`src/rtl/posit_encoder_param.sv`:
```
// rtl/posit_encoder_param.sv - multi-cycle posit encoder (regime/exponent/fraction -> posit)
//
// Serially assembles a posit from its decoded fields, one stream bit per clock,
// then rounds (nearest, ties-to-even), saturates and applies the sign.
//
// Ports:
//   clk          clock, rising edge
//   rst          asynchronous reset, active low
//   start        encode request, honoured only while idle
//   sign_in      sign of the value (1 = negative)
//   k_in         signed regime value (two's complement, KW bits)
//   exp_in       exponent field (max(ES,1) bits, ignored when ES=0)
//   mantissa_in  fraction bits MSB first, hidden one excluded
//   zero_in      value is exact zero
//   nar_in       value is NaR, takes priority over zero_in
//   posit_out    encoded posit, registered, held until the next result
//   busy         high while an encode is in flight
//   done         one-cycle pulse, posit_out valid from this cycle
module posit_encoder_param #(
    parameter int N  = 32,
    parameter int ES = 2,
    parameter int MW = 32,
    parameter int KW = 7
) (
    input  logic                          clk,
    input  logic                          rst,
    input  logic                          start,
    input  logic                          sign_in,
    input  logic [KW-1:0]                 k_in,
    input  logic [((ES > 0) ? ES : 1)-1:0] exp_in,
    input  logic [MW-1:0]                 mantissa_in,
    input  logic                          zero_in,
    input  logic                          nar_in,
    output logic [N-1:0]                  posit_out,
    output logic                          busy,
    output logic                          done
);

    localparam int EW = (ES > 0) ? ES : 1;
    localparam int CW = $clog2(N);
    localparam int RW = KW + 1;

    localparam logic signed [31:0] K_SAT_MAX = N - 2;
    localparam logic signed [31:0] K_SAT_MIN = -(N - 1);

    typedef enum logic [2:0] {
        IDLE,
        BUILD,
        ROUND,
        NEGATE,
        DONE
    } state_t;

    state_t state, state_nxt;

    logic          sign_r, zero_r, nar_r;
    logic          k_neg, sat_max, sat_min;
    logic [RW-1:0] reg_left;     // regime bits still to emit, terminator included
    logic [EW-1:0] exp_sr;
    logic [2:0]    exp_left;
    logic [MW-1:0] mant_sr;
    logic [N-2:0]  body;
    logic          guard;
    logic [CW-1:0] cnt;

    // Regime length: k+1 run bits plus terminator for k>=0, -k run bits plus
    // terminator for k<0. RW is one bit wider than k so |k|+2 always fits.
    logic signed [31:0] k_wide;
    logic [RW-1:0]      k_ext;
    logic [RW-1:0]      reg_len;

    assign k_wide  = {{(32-KW){k_in[KW-1]}}, k_in};
    assign k_ext   = {k_in[KW-1], k_in};
    assign reg_len = k_in[KW-1] ? (RW'(1) - k_ext) : (k_ext + RW'(2));

    // Next stream bit: regime run, regime terminator, exponent, then mantissa.
    // The shift registers fill with zeros, so the trailing zeros come for free.
    logic stream_bit;
    always_comb begin
        stream_bit = 1'b0;
        if (reg_left > RW'(1))
            stream_bit = ~k_neg;
        else if (reg_left == RW'(1))
            stream_bit = k_neg;
        else if (exp_left != 3'd0)
            stream_bit = exp_sr[EW-1];
        else
            stream_bit = mant_sr[MW-1];
    end

    // Sticky covers whatever the N consumed bits did not reach. A pending
    // regime run is nonzero unless all that remains is a k>=0 zero terminator.
    logic sticky;
    assign sticky = (reg_left > RW'(1)) | ((reg_left == RW'(1)) & k_neg)
                  | (|exp_sr) | (|mant_sr);

    logic         round_up;
    logic [N-1:0] body_inc;
    logic [N-2:0] body_rnd;

    assign round_up = guard & (body[0] | sticky);
    assign body_inc = {1'b0, body} + N'(1);

    always_comb begin
        body_rnd = body;
        if (sat_max)
            body_rnd = '1;
        else if (sat_min)
            body_rnd = {{(N-2){1'b0}}, 1'b1};
        else if (round_up)
            body_rnd = body_inc[N-1] ? '1 : body_inc[N-2:0];
        // A nonzero value never rounds to zero; it clamps to minpos instead.
        if (body_rnd == '0)
            body_rnd = {{(N-2){1'b0}}, 1'b1};
    end

    logic [N-1:0] mag;
    logic [N-1:0] posit_nxt;

    assign mag = {1'b0, body};

    always_comb begin
        posit_nxt = mag;
        if (nar_r)
            posit_nxt = {1'b1, {(N-1){1'b0}}};
        else if (zero_r)
            posit_nxt = '0;
        else if (sign_r)
            posit_nxt = ~mag + N'(1);
    end

    always_ff @(posedge clk or negedge rst) begin
        if (!rst)
            state <= IDLE;
        else
            state <= state_nxt;
    end

    always_comb begin
        state_nxt = state;
        case (state)
            IDLE:    if (start) state_nxt = BUILD;
            BUILD:   if (cnt == '0) state_nxt = ROUND;
            ROUND:   state_nxt = NEGATE;
            NEGATE:  state_nxt = DONE;
            DONE:    state_nxt = IDLE;
            default: state_nxt = IDLE;
        endcase
    end

    assign busy = (state != IDLE);
    assign done = (state == DONE);

    always_ff @(posedge clk or negedge rst) begin
        if (!rst) begin
            sign_r    <= 1'b0;
            zero_r    <= 1'b0;
            nar_r     <= 1'b0;
            k_neg     <= 1'b0;
            sat_max   <= 1'b0;
            sat_min   <= 1'b0;
            reg_left  <= '0;
            exp_sr    <= '0;
            exp_left  <= 3'd0;
            mant_sr   <= '0;
            body      <= '0;
            guard     <= 1'b0;
            cnt       <= '0;
            posit_out <= '0;
        end else begin
            case (state)
                IDLE: begin
                    if (start) begin
                        sign_r   <= sign_in;
                        zero_r   <= zero_in;
                        nar_r    <= nar_in;
                        k_neg    <= k_in[KW-1];
                        sat_max  <= (k_wide >= K_SAT_MAX);
                        sat_min  <= (k_wide <= K_SAT_MIN);
                        reg_left <= reg_len;
                        exp_sr   <= (ES > 0) ? exp_in : '0;
                        exp_left <= 3'(ES);
                        mant_sr  <= mantissa_in;
                        body     <= '0;
                        guard    <= 1'b0;
                        cnt      <= CW'(N - 1);
                    end
                end
                BUILD: begin
                    // First N-1 bits shift into the body MSB first; the last is guard.
                    if (cnt != '0) begin
                        body <= {body[N-3:0], stream_bit};
                        cnt  <= cnt - CW'(1);
                    end else begin
                        guard <= stream_bit;
                    end
                    if (reg_left != '0) begin
                        reg_left <= reg_left - RW'(1);
                    end else if (exp_left != 3'd0) begin
                        exp_sr   <= exp_sr << 1;
                        exp_left <= exp_left - 3'd1;
                    end else begin
                        mant_sr <= mant_sr << 1;
                    end
                end
                ROUND: begin
                    body <= body_rnd;
                end
                NEGATE: begin
                    posit_out <= posit_nxt;
                end
                default: ;
            endcase
        end
    end

endmodule

```
`config.mk`:
```
export PLATFORM = asap7
export DESIGN_NAME = posit_encoder_param
export DESIGN_NICKNAME = d
export VERILOG_FILES = /design/src/rtl/posit_encoder_param.sv
export SDC_FILE = /design/constraint.sdc
export NUM_CORES = 1
export LEC_CHECK = 0
export BUFFER_PORTS_ARGS = -buffer_cell BUFx2_ASAP7_75t_R
export CAP_MARGIN = 20
export CORE_UTILIZATION = 50
export CORNER = TC
export DETAILED_ROUTE_END_ITERATION = 16
export GPL_TIMING_DRIVEN = 0
export PLACE_DENSITY = 0.71
export SYNTH_ARGS = -nofsm -noshare
export SYNTH_HDL_FRONTEND = slang
export SYNTH_SLANG_ARGS = --single-unit
```
`constraint.sdc`:
```
# times in ps, capacitances in fF
create_clock -name clk -period 599 [get_ports clk]
set_input_delay 59.9 -clock clk [delete_from_list [all_inputs] [get_ports clk]]
set_output_delay 59.9 -clock clk [all_outputs]
set_load 10 [all_outputs]
```
==> results.yml <==
status:
  outcome: "finished clean"
flow_run:
  drv_cap: 0
worst_setup_path:
  crit_buf_inv: 1
  cp.arrival_ps: 554
  endpoint_kind: "register"
  path_cells: "BUFx2 > AND5x1 > AND5x1 > AND5x1 > AND5x1 > AND3x1 > AND3x1 > OR2x2 > XNOR2x2 > OAI22x1"
  cpMostUsedCell: "AND5x1"
  crit_family: "simple AND/OR/NAND/NOR gates"
  slowest_delay_ps: 64
  crit_required_ps: 660
  worstSetupStartpointType: "register"
  critPathSlowestCell: "AND5x1"
  cp_max_fo: 10
  criticalPathCategory: "register to register"
clock_network:
  root_buffer: "BUFx4"
  post-cts-setup-buffers: 0
  clk_pin_slew_ps: 16
  hold_buffers: 4
  cts_tree: "done"
  worstSkewPairLatency_ps: 86
  cts_sinks: 123
  htreeDepth: 4
  cts_buffer_depth: 2
  postCtsResizedCells: 0
  cts_buffers: 17
routing:
  wl_m3_um: 1411
  dr.pass1.iters: 4
  final_antenna_net_count: 0
  wirelength_um: 2684
  routed-wl-m4_um: 235
  vias: 9235
  wl_per_cell_um: 2.202
  route.top_layer_used: "M5"
  m2_length_um: 975
  drcViolationCount: 0
  drtIter0Drc: 229
  routed_via_density: 7.576
synth:
  ys_seq_area_frac: 0.3870
  yosysUniqueCellTypes: 35
  synth_top_area_share: 0.3870
  synth_most_common_cell: "DFFASRHQNx1"
  synth_simple_gate_area_share: 0.1823
  synthAdderAreaFrac: 0.001089
  ys.flop_type: "DFFASRHQNx1"
  syn_inst: 867
  avgSynthCellArea_um2: 0.1390
  synth_top_area_cell: "DFFASRHQNx1"
  synth_xor_area_frac: 0.06124
  synth_compound_area_frac: 0.2934
  synth_seq_cells: 123
  async_reset_ff_frac: 1.000
  synthesis.area_um2: 120.5
  synth_comb_area_leader: "compound AO/OA/AOI/OAI gates"
  netlist_top_cells_count: "123 x DFFASRHQNx1, 78 x AO21x1, 76 x BUFx2"
  yosys_warnings: 1
  synth_area_leaders: "DFFASRHQNx1 39%, AOI21x1 7.1%, OA211x2 6.4%"
timing:
  finalMaxSlewViolations: 0
  worstMarginPinSlew_ps: 97.40
  post-route-min-period_ps: 492.9
  fin_hold_ws_ps: 7.145
  relSlewSlack: 0.6956
  final.setup.worst_slack_ps: 106.1
  rsz0062_at_grt: "false"
  finalCritPeriodShare: 0.8229
  fin_skew_ps: 6.330
  hold_viol_final: 0
  setup_viol: 0
  tns_ps: 0
  fmax_mhz: 2029
placement:
  dpl_cell_area_um2: 135.7
  place_ws_ps: 114.4
  io_buffers: 78
  place_hpwl_um: 2012
  place.gp.congestion: 0.6042
floorplanning:
  rows: 57
  ioPinCount: 81
  start_util: 0.5069
  die_y_um: 17.52
  fp.dieArea_um2: 307.0
  die_w_um: 17.52
  coreArea_um2: 237.7
final_layout:
  syn2layout_area_growth_pct: 16.99
  nFillCells: 1311
  drive_gt1_frac: 0.3466
  antenna_cells: 0
  regArea_um2: 46.63
  nNetsFinal: 1139
  finalInstanceArea_um2: 140.9
  multiInputGateArea_um2: 64.81
global_routing:
  grt_pass1_wl_um: 4218
  grt_max_degree: 55
  first_global_vias: 8377
  overflow: 0
  gr-usage-all-layers: 0.1067
pwr:
  ir_drop_mv: 4.004
  combPwrFrac: 0.598
  switching_power_uw: 831.5
  clockPowerShare: 0.136
  p_int_uw: 1041
  p_seq_frac: 0.267
  netSwitchingFraction: 0.4440
  powerDensity_mw_per_mm2: 13290
  leakage_uw: 0.1012
min_path:
  min_path_type: "primary input to register"
## cells by family after synthesis
| group | Yosys count |
|---|---|
| compound gates | 310 |
| fa+ha+maj | 1 |
| buf+inv | 149 |
| xor+xnor | 46 |
| simple gates | 237 |
| other cells | 1 |
| flops | 123 |
## area by class of cell
| class | count | share of cell area |
|---|---|---|
| Sequential cell | 123 | 0.3308 |
| Multi-Input combinational cell | 594 | 0.4598 |
| Inverter | 69 | 0.02141 |
| Tie cell | 123 | 0.03817 |
| Tap cell | 114 | 0.02359 |
| Timing Repair Buffer | 84 | 0.04883 |
| Clock inverter | 12 | 0.007655 |
| Clock buffer | 20 | 0.02731 |
| Buffer | 80 | 0.04241 |
## state kept, by name, summed over array words and instances, names as in the netlist
name	count
posit_out	32
nar_r	1
sign_r	1
mant_sr	32
sat_max	1
sat_min	1
reg_left	8
exp_left	3
exp_sr	2
body	31
zero_r	1
k_neg	1
guard	1
cnt	5
state	3
## path summary, 6_finish.rpt
path / from / end / slack, ps / cells past startpoint
worst max register to register: body[3]$_DFFE_PN0P_ / posit_out[29]$_DFFE_PN0P_ / 106 / 10
worst max-delay path: body[3]$_DFFE_PN0P_ / posit_out[29]$_DFFE_PN0P_ / 106 / 10
min in group asynchronous: rst / mant_sr[22]$_DFFE_PN0P_ / 15 / 3
worst min-delay path: mantissa_in[0] / mant_sr[0]$_DFFE_PN0P_ / 7 / 3
worst min register to register: posit_out[10]$_DFFE_PN0P_ / posit_out[10]$_DFFE_PN0P_ / 56 / 1
max in group asynchronous: rst / body[17]$_DFFE_PN0P_ / 494 / 4
## worst min-delay path, cell delays in order
cell    delay [ps]
BUFx2           15
AND3x1          14
AO21x1          17
## layout by cell type (no fill, tap or decap), types with 2 or more instances in the layout
master         n
BUFx2        158
DFFASRHQNx1  123
TIEHIx1      123
AO21x1        78
AOI21x1       73
INVx1         69
OA211x2       66
NAND2x1       53
OR3x1         45
XNOR2x2       38
OAI22x1       32
OA21x2        29
AND3x1        27
AND2x2        21
NOR2x1        21
OR2x2         18
BUFx10        18
AND4x1        17
OAI21x1       14
OR4x1         13
AND5x1        11
AO221x1       10
XOR2x2         8
OR5x1          5
NOR3x1         4
INVx3          4
INVx4          4
AOI211x1       3
OR3x2          2
BUFx3          2
BUFx4          2
INVx6          2
INVx5          2
BUFx24         2
## power by group through the flow
stage	Sequential, µW	Combinational, µW	Clock (µW)
after floorplan	490	969	0
after global placement	503	1100	0
after detailed placement	504	1110	0
after CTS	499	1120	255
after global routing	507	1160	263
final	499	1120	255
## through the flow
stage / instances / utilization / power [µW]
after global routing: 1219 / 0.5930 / 1934
after global placement: 1181 / 0.5672 / 1607
after CTS: 1219 / 0.5930 / 1870
final: 1219 / 0.5930 / 1873
after floorplan: 989 / - / 1459
after detailed placement: 1183 / 0.5710 / 1617
## metal layers
layer / up-vias / GRT usage
M2: 5201 / 0.2475
M1: 3415 / -
M5: 0 / 0.02390
M4: 74 / 0.02181
M3: 545 / 0.2262
M6: 0 / 0
M7: - / 0
Note: power is estimated with default switching activity, not from simulation.
